$ cat config.mk
export PLATFORM = ihp-sg13g2
export DESIGN_NAME = ft2232h_rx_reader
export DESIGN_NICKNAME = d
export VERILOG_FILES = /design/src/rtl/ft2232h_pkg.sv /design/src/rtl/sync_fifo_fwft.sv /design/src/rtl/ft2232h_rx_reader.sv
export SDC_FILE = /design/constraint.sdc
export NUM_CORES = 1
export LEC_CHECK = 0
export BUFFER_PORTS_ARGS = -buffer_cell sg13g2_buf_2
export CAP_MARGIN = 20
export CORE_MARGIN = 18
export CORE_UTILIZATION = 45
export CTS_CLUSTER_SIZE = 4
export DETAILED_ROUTE_END_ITERATION = 8
export PLACE_DENSITY_LB_ADDON = 0.25
export SETUP_SLACK_MARGIN = 0.02
export SLEW_MARGIN = 20
export SYNTH_ARGS = -nofsm -noshare
export SYNTH_HDL_FRONTEND = slang
export SYNTH_SLANG_ARGS = --single-unit
$ cat constraint.sdc
create_clock -name clk_i -period 1.85 [get_ports clk_i]
set_input_delay 0.0925 -clock clk_i [delete_from_list [all_inputs] [get_ports clk_i]]
set_output_delay 0.0925 -clock clk_i [all_outputs]
set_load 0.05 [all_outputs]
$ cat src/rtl/ft2232h_pkg.sv
// Shared definitions for the FT2232H synchronous FT245 receive and transmit paths.
// State codes are common to both directions so debug probes decode them identically.
package ft2232h_pkg;

  localparam int FT_BYTE_W  = 8;
  localparam int FT_CNT_W   = 32;
  localparam int FT_STATE_W = 2;

  typedef logic [FT_STATE_W-1:0] ft_state_t;

  localparam ft_state_t FT_IDLE = 2'd0;
  localparam ft_state_t FT_OE   = 2'd1;
  localparam ft_state_t FT_READ = 2'd2;

  // OE# is asserted in every state that owns the bus for reading.
  function automatic logic ftOeN(input ft_state_t s);
    return !((s == FT_OE) || (s == FT_READ));
  endfunction

  function automatic logic ftRdN(input ft_state_t s);
    return s != FT_READ;
  endfunction

endpackage

$ cat src/rtl/sync_fifo_fwft.sv
// Single-clock first-word-fall-through FIFO; the head entry is always visible on data_o.
// Pointers carry one extra wrap bit so full and empty are distinguishable.
module sync_fifo_fwft
  import ft2232h_pkg::*;
#(
  parameter int DEPTH = 16,
  parameter int AW    = 4,
  parameter int W     = FT_BYTE_W
) (
  input  logic          clk_i,
  input  logic          rst_n_i,
  input  logic          push_i,
  input  logic [W-1:0]  data_i,
  input  logic          pop_i,
  output logic [W-1:0]  data_o,
  output logic          valid_o,
  output logic [AW:0]   level_o
);

  logic [W-1:0] r_mem [DEPTH];
  logic [AW:0]  r_wrPtr;
  logic [AW:0]  r_rdPtr;
  logic [AW:0]  w_level;
  logic         w_empty;
  logic         w_full;
  logic         w_doPush;
  logic         w_doPop;

  assign w_level = r_wrPtr - r_rdPtr;
  assign w_empty = (w_level == '0);
  assign w_full  = (w_level == (AW+1)'(DEPTH));

  // A pop on a full FIFO frees the very slot the push lands in, so both may proceed.
  assign w_doPop  = pop_i & ~w_empty;
  assign w_doPush = push_i & (~w_full | w_doPop);

  always_ff @(posedge clk_i or negedge rst_n_i) begin
    if (!rst_n_i) begin
      r_wrPtr <= '0;
      r_rdPtr <= '0;
    end else begin
      if (w_doPush) r_wrPtr <= r_wrPtr + 1'b1;
      if (w_doPop)  r_rdPtr <= r_rdPtr + 1'b1;
    end
  end

  always_ff @(posedge clk_i) begin
    if (w_doPush) r_mem[r_wrPtr[AW-1:0]] <= data_i;
  end

  assign data_o  = r_mem[r_rdPtr[AW-1:0]];
  assign valid_o = ~w_empty;
  assign level_o = w_level;

endmodule

$ cat src/rtl/ft2232h_rx_reader.sv
// Host-to-FPGA reader for the FT2232H synchronous FIFO interface on the 60 MHz CLKOUT.
// OE#/RD# are registered from the next state; bytes land in an FWFT buffer for a valid/ready consumer.
module ft2232h_rx_reader
  import ft2232h_pkg::*;
#(
  parameter int DEPTH = 16,
  parameter int AW    = 4
) (
  input  logic                 clk_i,
  input  logic                 rst_n_i,
  input  logic                 en_i,
  input  logic                 rxf_n_i,
  input  logic [FT_BYTE_W-1:0] byte_i,
  output logic                 oe_n_o,
  output logic                 rd_n_o,
  output logic [FT_BYTE_W-1:0] data_o,
  output logic                 valid_o,
  input  logic                 ready_i,
  output logic [AW:0]          level_o,
  output logic [FT_CNT_W-1:0]  rx_count_o,
  output logic                 activity_o
);

  ft_state_t             r_state;
  ft_state_t             w_nextState;
  logic                  r_oeN;
  logic                  r_rdN;
  logic [FT_CNT_W-1:0]   r_rxCount;
  logic                  r_activity;
  logic                  w_push;
  logic                  w_pop;
  logic                  w_valid;
  logic [AW:0]           w_level;
  logic [AW+1:0]         w_levelNext;
  logic                  w_roomForTwo;
  logic                  w_roomAfter;

  assign w_push = ~r_rdN & ~rxf_n_i;
  assign w_pop  = w_valid & ready_i;

  // Stop decisions look at the occupancy after this edge, so the FIFO can never overflow.
  assign w_levelNext  = (AW+2)'(w_level) + (AW+2)'(w_push) - (AW+2)'(w_pop);
  assign w_roomForTwo = (w_level <= (AW+1)'(DEPTH - 2));
  assign w_roomAfter  = (w_levelNext < (AW+2)'(DEPTH));

  always_comb begin
    w_nextState = FT_IDLE;
    case (r_state)
      FT_IDLE: w_nextState = (en_i && !rxf_n_i && w_roomForTwo) ? FT_OE : FT_IDLE;
      FT_OE:   w_nextState = (rxf_n_i || !en_i) ? FT_IDLE : FT_READ;
      FT_READ: w_nextState = (!rxf_n_i && en_i && w_roomAfter) ? FT_READ : FT_IDLE;
      default: w_nextState = FT_IDLE;
    endcase
  end

  always_ff @(posedge clk_i or negedge rst_n_i) begin
    if (!rst_n_i) begin
      r_state <= FT_IDLE;
      r_oeN   <= 1'b1;
      r_rdN   <= 1'b1;
    end else begin
      r_state <= w_nextState;
      r_oeN   <= ftOeN(w_nextState);
      r_rdN   <= ftRdN(w_nextState);
    end
  end

  always_ff @(posedge clk_i or negedge rst_n_i) begin
    if (!rst_n_i) begin
      r_rxCount  <= '0;
      r_activity <= 1'b0;
    end else if (w_push) begin
      r_rxCount  <= r_rxCount + 1'b1;
      r_activity <= ~r_activity;
    end
  end

  sync_fifo_fwft #(
    .DEPTH (DEPTH),
    .AW    (AW),
    .W     (FT_BYTE_W)
  ) u_fifo (
    .clk_i   (clk_i),
    .rst_n_i (rst_n_i),
    .push_i  (w_push),
    .data_i  (byte_i),
    .pop_i   (ready_i),
    .data_o  (data_o),
    .valid_o (w_valid),
    .level_o (w_level)
  );

  assign oe_n_o     = r_oeN;
  assign rd_n_o     = r_rdN;
  assign valid_o    = w_valid;
  assign level_o    = w_level;
  assign rx_count_o = r_rxCount;
  assign activity_o = r_activity;

endmodule

# Yosys cells after proc, flatten, opt, wreduce, memory -nomap -nowiden
# Memories as Yosys holds them, arrays and structs flattened.
# Cells that the tools add are included.
dict set report totals {
  mem_count 1
  word_cells 47
  reg_bits 47
  ram_bits 128
}
dict set report classes {
  addsub 6
  n_mux 6
  magnitude_cmp 2
  eq_ne 6
  bitwise 9
  reduce_logical 10
}
# name words word_bits read_ports rd_clocked_by_memory_dff write_ports line_no
set memory_table {}
lappend memory_table {u_fifo.r_mem 16 8 1 0 1 sync_fifo_fwft.sv:20} ;# logic [W-1:0] r_mem [DEPTH];
# cell n
set op_table {}
lappend op_table {{$add 32x1->32 const B} 1}
lappend op_table {{$add 5x1->5 const B} 2}
lappend op_table {{$add 5x1->6} 1}
lappend op_table {{$lt 6x5->1 const B} 1}
lappend op_table {{$pmux 2 s3} 1}
lappend op_table {{$sub 6x1->6} 1}
lappend op_table {{$eq 5x5->1 const B} 1}
lappend op_table {{$le 5x4->1 const B} 1}
lappend op_table {{$logic_not 5->1} 1}
lappend op_table {{$not 1->1} 5}
lappend op_table {{$sub 5x5->5} 1}
lappend op_table {{$eq 2x1->1 const B} 2}
lappend op_table {{$eq 2x2->1 const B} 2}
lappend op_table {{$mux 2} 2}
lappend op_table {{$and 1x1->1} 3}
lappend op_table {{$logic_and 1x1->1} 3}
lappend op_table {{$logic_not 1->1} 3}
lappend op_table {{$mux 1} 3}
lappend op_table {{$logic_not 2->1} 1}
lappend op_table {{$logic_or 1x1->1} 2}
lappend op_table {{$ne 2x2->1 const B} 1}
lappend op_table {{$or 1x1->1} 1}

# Longest topological paths before layout
# Gate-level depths: netlist of run 1.
dict set report logic_depth {
  depth_word 12
  mapped_depth 11
  depth_no_buf 7
}

# Modules after synthesis
# A second synthesis of run 1 with hierarchy kept.
dict set report unflattened {
  cells_unflattened 700
  hier_area_um2 16061.0
}
# module area_each_um2 cells_each seq_area_each_um2 instances
set by_module_without_submodules {}
lappend by_module_without_submodules {sync_fifo_fwft 12885.8 546 6760.5 1}
lappend by_module_without_submodules {ft2232h_rx_reader 3175.2 154 1812.6 1}

# Worst setup path before layout of run 1
# Ideal clock, no wire load.
dict set report synth_path {
  kind {register to register}
  from {register u_fifo.r_rdPtr[0]}
  to {memory u_fifo.r_mem[15][7] (netlist bit)}
  synth_period_minus_slack_ps 1714
  slack_ps 136
  path_stages_with_launch 11
  arrival_time_ps 1592
  path_cell_list {dfrbpq_1 > buf_8 > xor2_1 > nor3_1 > nand2_1 > nor3_1 > nand3_1 > buf_8 > nand4_1 > buf_4 > mux2_1}
}
dict set report synth_via {
  elab_chain_len 8
}
# item line_no
set synth_rtl {}
lappend synth_rtl {{from (decl)} sync_fifo_fwft.sv:22} ;# logic [AW:0] r_rdPtr;
lappend synth_rtl {{from (signal assigned)} sync_fifo_fwft.sv:43} ;# if (w_doPop) r_rdPtr <= r_rdPtr + 1'b1;
lappend synth_rtl {{$sub 5x5->5 (*)} sync_fifo_fwft.sv:29} ;# assign w_level = r_wrPtr - r_rdPtr;
lappend synth_rtl {{via level_o[0]} ft2232h_rx_reader.sv:19} ;# output logic [AW:0] level_o,
lappend synth_rtl {{$logic_not 5->1} sync_fifo_fwft.sv:30} ;# assign w_empty = (w_level == '0);
lappend synth_rtl {{$not 1->1} sync_fifo_fwft.sv:34} ;# assign w_doPop = pop_i & ~w_empty;
lappend synth_rtl {{$and 1x1->1} sync_fifo_fwft.sv:34}
lappend synth_rtl {{$or 1x1->1 (*)} sync_fifo_fwft.sv:35} ;# assign w_doPush = push_i & (~w_full | w_doPop);
lappend synth_rtl {{$and 1x1->1 (*)} sync_fifo_fwft.sv:35}
lappend synth_rtl {{$mux 1 (*)} sync_fifo_fwft.sv:48} ;# if (w_doPush) r_mem[r_wrPtr[AW-1:0]] <= data_i;
lappend synth_rtl {{$mux 1 (implied by the code) (*)} sync_fifo_fwft.sv:48}
lappend synth_rtl {{to (decl)} sync_fifo_fwft.sv:20}
# Mark *: on every way through the listed nets, which the timed path passes. The rest lies on a longest branch.

# Worst setup path after layout of run 1
dict set report layout_path {
  from {register u_fifo.r_rdPtr[0]}
  to {output port data_o[4]}
}
dict set report layout_via {
  elab_chain_len 1
}
# item line_no
set layout_rtl {}
lappend layout_rtl {{$mem_v2 16x8} n/a}
lappend layout_rtl {{to (decl)} ft2232h_rx_reader.sv:16} ;# output logic [FT_BYTE_W-1:0] data_o,
# Every way passes these cells.

==> summary.md, run 1 <==
| Metric | Value |
|---|---|
| Status | `finished, violations left` |
| Failing checks | `max-fanout violations` |
| Min Clock Period, post-route | `1770 ps` |
| YS warnings | `1` |
| Final critical-path share of the clock period | `95.65%` |
| Clk buf depth | `3` |
| Worst skew pair latency | `370 ps` |
| Endpoints failing hold | `0` |
| Fmax | `0.5651 GHz` |
| Vias in the first global route | `5571` |
| Cells after Synth | `a little under 600` |
| Slew Viols, Final | `0` |
| GRT Total Usage | `roughly 7.5%` |
| CP endpoint kind | `output pin` |
| Max Fanout on Critical Path | `8` |
| Die height | `218.9 um` |
| Ant. Diodes | `0` |
| Detailed Place HPWL | `around 19000 um` |
| Mean area per synthesized cell | `25.79 um2` |
| Initial DRC count | `approximately 220` |
| Share of total power in sequential cells | `between 40% and 50%` |
| WS Path Type | `flop to output pin` |
| IO Count | `a little over 60` |
| Yosys top cell area share | `56.92%` |
| PwrDens | `between 600 and 700 nW/um2` |
| Final Wtd Congestion | `approximately 0.47` |
| Crit start category | `flop` |
| Cell internal pwr | `9.605 mW` |
| Fraction of layout cells with a size suffix above 1 | `roughly 17%` |
| DR top layer | `Metal4` |
| Top cells by count, synth | `dfrbpq_1, mux2_1, mux4_1, xnor2_1, buf_1` |
| CP Data Arrival Time | `roughly 1700 ps` |
| Post-Route WL | `between 20000 and 30000 um` |
| Well tap count | `0` |
| Max-fanout violation count | `1` |
| Sink Count | `175` |
| DIE AREA | `around 48000 um2` |
| Vias per cell | `roughly 6.0` |
| First-pass GRT wire length | `40680 um` |
| Synthesized area | `about 15000 um2` |
| Metal4 WL post-DR | `approximately 560 um` |
| Class of the worst hold path | `primary input to flop` |
| Yosys reg bits | `~180` |
| Pre-antenna DRT Iters | `4` |
| CTS HTree Levels | `5` |
| Total of max-cap violations | `0` |
| Total Nets Final | `870` |
| Initial antenna violation count | `0` |
| Floorplan Core Area | `33090 um2` |
| Leakage Power | `approximately 1000 nW` |
| Worst slew pin tran | `around 280 ps` |
| Clock share of power | `31.1%` |
| PortBufs | `around 60` |
| CTS tree | `done` |
| Placed inst area | `approximately 17000 um2` |
| Root Driver | `buf_8` |
| Sw Share | `between 20% and 30%` |
| Vias post-DR | `5235` |
| Design area | `between 15000 and 20000 um2` |
| Cell variety after synth | `31` |
| TNS Setup | `0 ps` |
| Metal3 wire len | `12110 um` |
| Dominant cell type by area after synthesis | `dfrbpq_1` |
| Largest net degree at the start of global routing | `17` |
| Worst endpoint required time | `around 1800 ps` |
| Switching Power | `around 2.7 mW` |
| Routed len/inst | `~31 um` |
| Slew HR | `approximately 90%` |
| Setup Viol. Count Final | `0` |
| CTS buffer count | `a little under 50` |
| Metal2 Routed Length | `around 14000 um` |
| Initial Util | `between 40% and 50%` |
| Register area share after synthesis | `56.92%` |
| Fin Clk Skew | `around 5.6 ps` |
| Row Count | `48` |
| Layout Area Growth over Synthesis | `22.54%` |
| Die width | `218.9 um` |
| Count leader, synth | `dfrbpq_1` |
| Post-route antenna net violation count | `0` |
| Post-synth top flop | `dfrbpq_1` |
| Reg clk slew, reported paths | `30 ps` |
| Filler cells | `roughly 1700` |
| Worst-case vdd ir drop | `roughly 6.8 mV` |
| Grt ovf | `0` |
| RSZ-0062 raised after global routing | `yes` |
| Largest cells by area after synthesis | `dfrbpq_1, mux2_1, mux4_1` |
| DRC violations left | `0` |
| Logic gate share of total power | `22.5%` |
==> state kept, by name, indices dropped and copies added (netlist names) <==
| name | count |
|---|---|
| u_fifo.r_rdPtr | 5 |
| rx_count_o | 32 |
| activity_o | 1 |
| u_fifo.r_mem | 128 |
| u_fifo.r_wrPtr | 5 |
| r_state | 2 |
| oe_n_o | 1 |
| rd_n_o | 1 |
==> path summary, 6_finish.rpt <==
path / from / endpoint / slack, ps / depth (start not counted)
worst max-delay path: u_fifo.r_rdPtr[0] / data_o[4] / 80 / 6
worst min-delay path: byte_i[6] / u_fifo.r_mem[11][6] / 100 / 3
worst max register to register: u_fifo.r_rdPtr[0] / u_fifo.r_mem[8][0] / 110 / 9
worst min register to register: rx_count_o[30] / rx_count_o[30] / 290 / 1
max in group asynchronous: rst_n_i / rx_count_o[28] / 1060 / 4
min in group asynchronous: rst_n_i / rx_count_o[17] / 310 / 2
==> area by class of cell <==
| cell class | count | area, um2 | share of cell area (%) |
|---|---|---|---|
| multi-input cells | 343 | 5824 | 31.56 |
| clock buffers | 49 | 1504 | 8.150 |
| repair buffers | 148 | 1475 | 7.993 |
| flip-flops and latches | 175 | 8575 | 46.46 |
| tie cells | 128 | 929.0 | 5.033 |
| inverters | 12 | 67.13 | 0.3637 |
| clock inverters | 15 | 81.65 | 0.4424 |
==> cells in the final DEF (no fill, tap or decap), types with 19 or more instances in the layout <==
cell type | synthesis | layout
tiehi | 1 | 128
nand2_1 | 21 | 21
mux2_1 | 129 | 129
buf_8 | 5 | 35
xnor2_1 | 39 | 39
buf_4 | 18 | 19
inv_1 | 12 | 26
dfrbpq_1 | 175 | 174
buf_2 | 3 | 67
mux4_1 | 40 | 40
buf_1 | 27 | 48
==> worst max-delay path, cell delays in order (launching register included) <==
cell      delay [ps]
dfrbpq_1         210
buf_2            160
buf_4            190
buf_2            150
mux4_1           250
mux4_1           190
buf_2            150
==> metrics by stage <==
stage	std cells	worst slack, ps	hold WS [ps]	utilization [%]	total power [mW]
after detailed placement	789	63.06	267.8	49.94	8.377
after global placement	789	76.33	271.0	49.94	8.334
after floorplan	711	136.3	189.5	-	7.887
after global routing	870	-5.912	85.76	55.77	12.65
final	870	80.45	98.10	55.77	12.26
after CTS	865	14.42	74.53	55.47	12.25
==> cell families after synthesis <==
group | Yosys count | share of synthesized area [%]
muxes | 169 | 25.66
xor gates and xnor gates | 52 | 5.011
buffers and inverters | 65 | 4.433
and+or+nand+nor | 107 | 6.879
other | 1 | 0.04819
AOI/OAI and AO/OA | 15 | 1.048
DFF | 175 | 56.92
==> per-layer routing <==
layer	global-route usage, %	vias up
Metal1	-	2708
Metal2	18.62	2461
Metal4	0	0
Metal3	12.12	66
Metal5	0	-
==> power groups by stage <==
stage | Combinational [mW] | Sequential, mW | Clock (mW)
detailed placement | 2.66 | 5.72 | 0
floorplan | 2.21 | 5.68 | 0
global placement | 2.63 | 5.71 | 0
finish | 2.76 | 5.68 | 3.82
global route | 2.91 | 5.71 | 4.03
CTS | 2.71 | 5.68 | 3.86
==> repair_timing <==
action,in CTS,in global routing
endpoints found under the setup margin,6,118
gates resized for setup,13,15
setup buffers,0,5
pin swaps,0,2
endpoints found under the hold margin,33,0
hold buffers,12,0
No activity file was read; power rests on OpenSTA's default activity.
==> run 2: changes to the inputs <==
--- a/config.mk
+++ b/config.mk
@@ -8,7 +8,7 @@
 export BUFFER_PORTS_ARGS = -buffer_cell sg13g2_buf_2
 export CAP_MARGIN = 20
 export CORE_MARGIN = 18
-export CORE_UTILIZATION = 45
+export CORE_UTILIZATION = 50
 export CTS_CLUSTER_SIZE = 4
 export DETAILED_ROUTE_END_ITERATION = 8
 export PLACE_DENSITY_LB_ADDON = 0.25
==> summary.md, run 2 (same netlist as run 1, synthesis figures left out) <==
| Metric | Value |
|---|---|
| Status | `finished, violations left` |
| Failing checks | `max-fanout violations` |
| Reg2reg start | `u_fifo.r_rdPtr[1]` |
| CP Data Arrival Time | `1990 ps (+310 ps)` |
| Largest net degree at the start of global routing | `17 (unchanged)` |
| Reg-to-reg endpoint | `u_fifo.r_mem[13][5]` |
| PortBufs | `61 (unchanged)` |
| Endpoints failing hold | `0 (unchanged)` |
| Largest register FFs | `128 (unchanged)` |
| Clk buf depth | `3 (unchanged)` |
| FF+latch area | `8577 um2 (about the same)` |
| Initial antenna violation count | `0 (unchanged)` |
| Root Driver | `buf_8` |
| Sw Share | `21.47% (-0.17 points)` |
| Multi-input gate area | `5821 um2 (about the same)` |
| Leakage Power | `810.1 nW (-23%)` |
| Detailed Place HPWL | `19040 um (+0.61%)` |
| Vias post-DR | `5247 (+0.23%)` |
| Share of total power in sequential cells | `46.4% (about the same)` |
| Floorplan Core Area | `29470 um2 (-11%)` |
| Sink Count | `175 (unchanged)` |
| GRT Total Usage | `8.127% (+0.62 points)` |
| Ant. Diodes | `0 (unchanged)` |
| DIE AREA | `43920 um2 (-8.4%)` |
| CTS tree | `done` |
| Final Total Pwr | `12.23 mW (-0.26%)` |
| Hold EP | `u_fifo.r_mem[6][3]` |
| CTS HTree Levels | `5 (unchanged)` |
| Worst skew pair latency | `370 ps (about the same)` |
| Post-Route WL | `26630 um (-0.87%)` |
| Post-route antenna net violation count | `0 (unchanged)` |
| Slew HR | `85.00% (-4.0 points)` |
| PwrDens | `654.7 nW/um2 (-1.4%)` |
| Switching Power | `2.625 mW (-1.1%)` |
| Die height | `209.6 um (-4.3%)` |
| Final critical-path share of the clock period | `94.24% (-1.4 points)` |
| Grt ovf | `0 (unchanged)` |
| Total of max-cap violations | `0 (unchanged)` |
| Fmax | `0.5736 GHz (+1.5%)` |
| Pre-antenna DRT Iters | `4 (unchanged)` |
| IO Count | `62 (unchanged)` |
| Fin Hold WS | `88.02 ps (-10.09 ps)` |
| Crit-path cells | `nand2b_1 -> a221oi_1 -> o21ai_1 -> a21o_1 -> nand3_1 -> buf_4 -> buf_1 -> nand4_1 -> buf_8 -> mux2_1` |
| Commonest non-fill, non-tap cell in the layout | `dfrbpq_1` |
| Initial DRC count | `222 (-0.45%)` |
| Hold Path Origin | `byte_i[3]` |
| Clock share of power | `31.1% (about the same)` |
| CP endpoint kind | `flop` |
| Final Wtd Congestion | `0.5193 (+11%)` |
| Finished Core Util | `63.37% (+7.6 points)` |
| Row Count | `45 (-6.3%)` |
| Class of the worst hold path | `primary input to flop` |
| Reg clk slew, reported paths | `30 ps (about the same)` |
| Fraction of layout cells with a size suffix above 1 | `17.23% (+0.56 points)` |
| Die width | `209.6 um (-4.3%)` |
| CTS buffer count | `49 (unchanged)` |
| Max Fanout on Critical Path | `6 (-2)` |
| DRC violations left | `0 (unchanged)` |
| Cell internal pwr | `9.602 mW (about the same)` |
| Crit start category | `flop` |
| CP max stage delay | `220 ps (-30 ps)` |
| Max-fanout violation count | `1 (unchanged)` |
| Critical path's slowest cell | `a221oi_1` |
| Setup Viol. Count Final | `0 (unchanged)` |
| Well tap count | `0 (unchanged)` |
| Layout Area Growth over Synthesis | `24.01%` |
| Worst endpoint required time | `2100 ps (+340 ps)` |
| First-pass GRT wire length | `41160 um (+1.2%)` |
| Most frequent cells in the layout | `dfrbpq_1, mux2_1, tiehi, buf_2, buf_1` |
| R2R setup slack | `110 ps (about the same)` |
| Vias in the first global route | `5810 (+4.3%)` |
| Fin Clk Skew | `3.497 ps (-2.084 ps)` |
| Min Clock Period, post-route | `1743 ps (-26.21 ps)` |
| Total Nets Final | `888 (+2.1%)` |
| Logic gate share of total power | `22.5% (about the same)` |
| Worst slew pin tran | `376.1 ps (+100.8 ps)` |
| WS Path Type | `flop to flop` |
| Routed len/inst | `29.99 um (-2.9%)` |
| R2R cell count | `10 (+1)` |
| Filler cells | `1368 (-18%)` |
| Vias per cell | `5.909 (-1.8%)` |
| Worst-case vdd ir drop | `22.47 mV (+230%)` |
| RSZ-0062 raised after global routing | `yes` |
| Hold Crit Depth | `3 (unchanged)` |
| Initial Util | `51.10% (+5.6 points)` |
| Slew Viols, Final | `0 (unchanged)` |
[run 2: cell types whose count changed in the layout (fill, tap and decap cells not counted), moves of 2 or more]
cell | before | now
dlygate4sd3_1 | 12 | 10
buf_2 | 67 | 74
buf_8 | 35 | 45
buf_4 | 19 | 10
buf_1 | 48 | 60
[run 2: worst max-delay path by stage]
stage,start,cells after the start,to
2_1_floorplan,u_fifo.r_rdPtr[0],10,u_fifo.r_mem[15][7]
3_3_place_gp,u_fifo.r_rdPtr[2],8,u_fifo.r_mem[11][7]
3_5_place_dp,u_fifo.r_wrPtr[1],9,u_fifo.r_mem[11][7]
4_1_cts,u_fifo.r_wrPtr[1],10,u_fifo.r_mem[6][6]
5_1_grt,u_fifo.r_rdPtr[1],10,u_fifo.r_mem[14][6]
6_report,u_fifo.r_rdPtr[1],10,u_fifo.r_mem[13][5]
[run 2: power groups by stage]
stage                     Combinational, mW  Clock [mW]  Sequential, mW
final                                  2.76        3.80            5.67
after global routing                   2.93        4.02            5.70
after CTS                              2.72        3.85            5.67
after detailed placement               2.69           0            5.71
after global placement                 2.65           0            5.70
after floorplan                        2.21           0            5.68
[run 2: critical path: cells and delay by family (launching register included)]
kind / cells / cell delay [ps]
multiplexers: 1 / 140
AO/OA/AOI/OAI: 3 / 540
flip-flops: 1 / 190
buffers and inverters: 3 / 370
AND/OR/NAND/NOR: 3 / 370
[run 2: layout make-up]
| cell class | count | area share (%) |
|---|---|---|
| Inverter | 12 | 0.3594 |
| Clock buffer | 49 | 8.053 |
| Timing Repair Buffer | 166 | 9.093 |
| Clock inverter | 15 | 0.4371 |
| Multi-Input combinational cell | 343 | 31.16 |
| Tie cell | 128 | 4.974 |
| Sequential cell | 175 | 45.92 |
[run 2: timing repair]
item / 4_1_cts / 5_1_grt
hold endpoints to repair: 27 / 0
gates resized for setup: 8 / 26
hold buffers: 10 / 0
setup buffers: 4 / 8
setup endpoints to repair: 19 / 119
pin swaps: 0 / 5
[run 2: stage by stage]
| stage | area [um2] | cells | setup slack, ps | setup TNS, ps |
|---|---|---|---|---|
| final | 18680 | 888 | 106.7 | 0 |
| after global routing | 18680 | 888 | -15.43 | -30.11 |
| after CTS | 18480 | 880 | 22.68 | 0 |
| after detailed placement | 16660 | 802 | -57.58 | -493.8 |
| after global placement | 16660 | 802 | -6.461 | -15.82 |
| after floorplan | 15980 | 711 | 136.3 | 0 |
[run 2: layer usage]
metal / GRT usage [%] / wire, um / part of all wire (%) / vias up
Metal5: 0 / 0 / 0 / -
Metal4: 0.1601 / 374 / 1.4 / 0
Metal3: 13.24 / 11950 / 45 / 61
Metal2: 19.84 / 14310 / 54 / 2445
Metal1: - / - / - / 2741
==> run 3: changes to the inputs <==
==> constraint.sdc (replaced) <==
create_clock -name clk_i -period 1.6 [get_ports clk_i]
set_input_delay 0.08 -clock clk_i [delete_from_list [all_inputs] [get_ports clk_i]]
set_output_delay 0.08 -clock clk_i [all_outputs]
set_load 0.05 [all_outputs]
==> summary.md, run 3 (same netlist as run 1, synthesis figures left out) <==
| Metric | Value |
|---|---|
| Design area | `19370 um2 (+3.7%)` |
| Die width | `209.6 um (unchanged)` |
| PortBufs | `61 (unchanged)` |
| Die height | `209.6 um (unchanged)` |
| Post-Route WL | `26810 um (+0.68%)` |
| Crit-path cells | `nand2b_1 -> a221oi_1 -> o21ai_1 -> a21o_1 -> nand3_1 -> buf_2 -> buf_1 -> nand4_1 -> buf_8 -> mux2_1` |
| Endpoints failing hold | `0 (unchanged)` |
| Max-fanout violation count | `1 (unchanged)` |
| PwrDens | `761.0 nW/um2 (+16%)` |
| WS Path Type | `flop to flop` |
| Leakage Power | `786.3 nW (-2.9%)` |
| Initial Util | `51.10% (unchanged)` |
| Fmax | `0.6058 GHz (+5.6%)` |
| CTS buffer count | `49 (unchanged)` |
| Multi-input gate area | `5859 um2 (+0.65%)` |
| DRC violations left | `0 (unchanged)` |
| Worst endpoint required time | `1850 ps (-250 ps)` |
| Vias post-DR | `5330 (+1.6%)` |
| Floorplan Core Area | `29470 um2 (unchanged)` |
| Sink Count | `175 (unchanged)` |
| Setup WS post-layout | `-50.63 ps (-157.3 ps)` |
| Final critical-path share of the clock period | `103.2% (+8.9 points)` |
| Initial antenna violation count | `0 (unchanged)` |
| Vias in the first global route | `5864 (+0.93%)` |
| Commonest non-fill, non-tap cell in the layout | `dfrbpq_1` |
| Filler cells | `1317 (-3.7%)` |
| CP max stage delay | `200 ps (-20 ps)` |
| Pre-antenna DRT Iters | `4 (unchanged)` |
| CTS HTree Levels | `5 (unchanged)` |
| Status | `finished, violations left` |
| RSZ-0062 raised after global routing | `yes` |
| Initial DRC count | `213 (-4.1%)` |
| CP Data Arrival Time | `1900 ps (-90 ps)` |
| DIE AREA | `43920 um2 (unchanged)` |
| IO Count | `62 (unchanged)` |
| Class of the worst hold path | `primary input to flop` |
| Vias per cell | `5.832 (-1.3%)` |
| Root Driver | `buf_8` |
| Layout Area Growth over Synthesis | `28.59%` |
| Critical path's slowest cell | `a221oi_1` |
| Reg clk slew, reported paths | `30 ps (about the same)` |
| Failing checks | `max-fanout violations, negative setup slack` |
| Crit-path leading delay family | `compound AO/OA/AOI/OAI gates` |
| Row Count | `45 (unchanged)` |
| First-pass GRT wire length | `41430 um (+0.65%)` |
| Grt ovf | `0 (unchanged)` |
| Fin Clk Skew | `6.183 ps (+2.686 ps)` |
| Min Clock Period, post-route | `1651 ps (-92.71 ps)` |
| TNS Setup | `-949.2 ps (-949.2 ps)` |
| Most frequent cells in the layout | `dfrbpq_1, mux2_1, tiehi, buf_1, buf_8` |
| Slew Viols, Final | `0 (unchanged)` |
| Ant. Diodes | `0 (unchanged)` |
| Worst skew pair latency | `370 ps (about the same)` |
| WP buf/inv | `3 (unchanged)` |
| Well tap count | `0 (unchanged)` |
| CP endpoint kind | `flop` |
| Setup Viol. Count Final | `34 (+34)` |
| Worst slew pin tran | `288.8 ps (-87.25 ps)` |
| Max Fanout on Critical Path | `8 (+2)` |
| CTS tree | `done` |
| Slew HR | `88.48% (+3.5 points)` |
| Placed inst area | `16990 um2 (+2.0%)` |
| Crit start category | `flop` |
| Total of max-cap violations | `0 (unchanged)` |
| FF+latch area | `8593 um2 (+0.19%)` |
| Routed len/inst | `29.34 um (-2.2%)` |
| Detailed Place HPWL | `19360 um (+1.7%)` |
| Clk buf depth | `3 (unchanged)` |
| Fraction of layout cells with a size suffix above 1 | `20.57% (+3.3 points)` |
| Total Nets Final | `913 (+2.8%)` |
| Largest register FFs | `128 (unchanged)` |
| GRT Total Usage | `8.203% (+0.077 points)` |
| Largest net degree at the start of global routing | `17 (unchanged)` |
| Post-route antenna net violation count | `0 (unchanged)` |
| Final Wtd Congestion | `0.5241 (+0.92%)` |
| Worst-case vdd ir drop | `9.705 mV (-57%)` |
-- run 3: power by group --
part	internal [mW]	switching (mW)
clock network	3.00	1.43
logic	2.14	1.62
registers	6.39	0.152
-- run 3: final cells by class --
type / instances / share of cell area, %
Clock buffer: 50 / 7.804
Clock inverter: 15 / 0.4216
Inverter: 12 / 0.3654
Multi-Input combinational cell: 343 / 30.25
Sequential cell: 175 / 44.37
Tie cell: 128 / 4.797
Timing Repair Buffer: 191 / 11.99
-- run 3: timing repair --
item,in CTS,in global routing
hold buffers,12,0
cloned,0,0
endpoints found under the setup margin,130,146
pin swaps,10,13
endpoints found under the hold margin,38,0
setup buffers,24,10
gates resized for setup,42,32
-- run 3: worst min-delay path, cell delays in order --
cell	delay, ps
dlygate4sd3_1	360
buf_2	80
and4_1	80
-- run 3: final timing paths --
check                           slack (ps)  depth (start not counted)            endpoint         startpoint
worst max-delay path                   -50                         10  u_fifo.r_mem[1][1]  u_fifo.r_rdPtr[1]
worst min-delay path                   270                          3          r_state[0]               en_i
worst max register to register         -50                         10  u_fifo.r_mem[1][1]  u_fifo.r_rdPtr[1]
worst min register to register         280                          1          activity_o         activity_o
max in group asynchronous              810                          4      rx_count_o[30]            rst_n_i
min in group asynchronous              300                          2      rx_count_o[20]            rst_n_i
-- run 3: metal layers --
layer   vias up  GRT usage [%]  part of all wire [%]  wire length (um)
Metal5        -              0                 0.022                 6
Metal4        2         0.3002                   1.8               481
Metal2     2436          20.57                    54             14530
Metal1     2805              -                     -                 -
Metal3       87          12.84                    44             11790
-- run 3: metrics by stage --
step | hold slack [ps] | total power [mW] | cells | utilization (%) | setup slack (ps)
floorplan | 177.0 | 9.149 | 711 | - | -41.64
global placement | 253.5 | 9.749 | 812 | 57.65 | -48.71
detailed placement | 260.3 | 9.800 | 812 | 57.65 | -121.1
CTS | 244.7 | 14.56 | 913 | 65.05 | -12.37
global route | 249.9 | 15.20 | 914 | 65.71 | -157.8
finish | 268.2 | 14.74 | 914 | 65.71 | -50.63
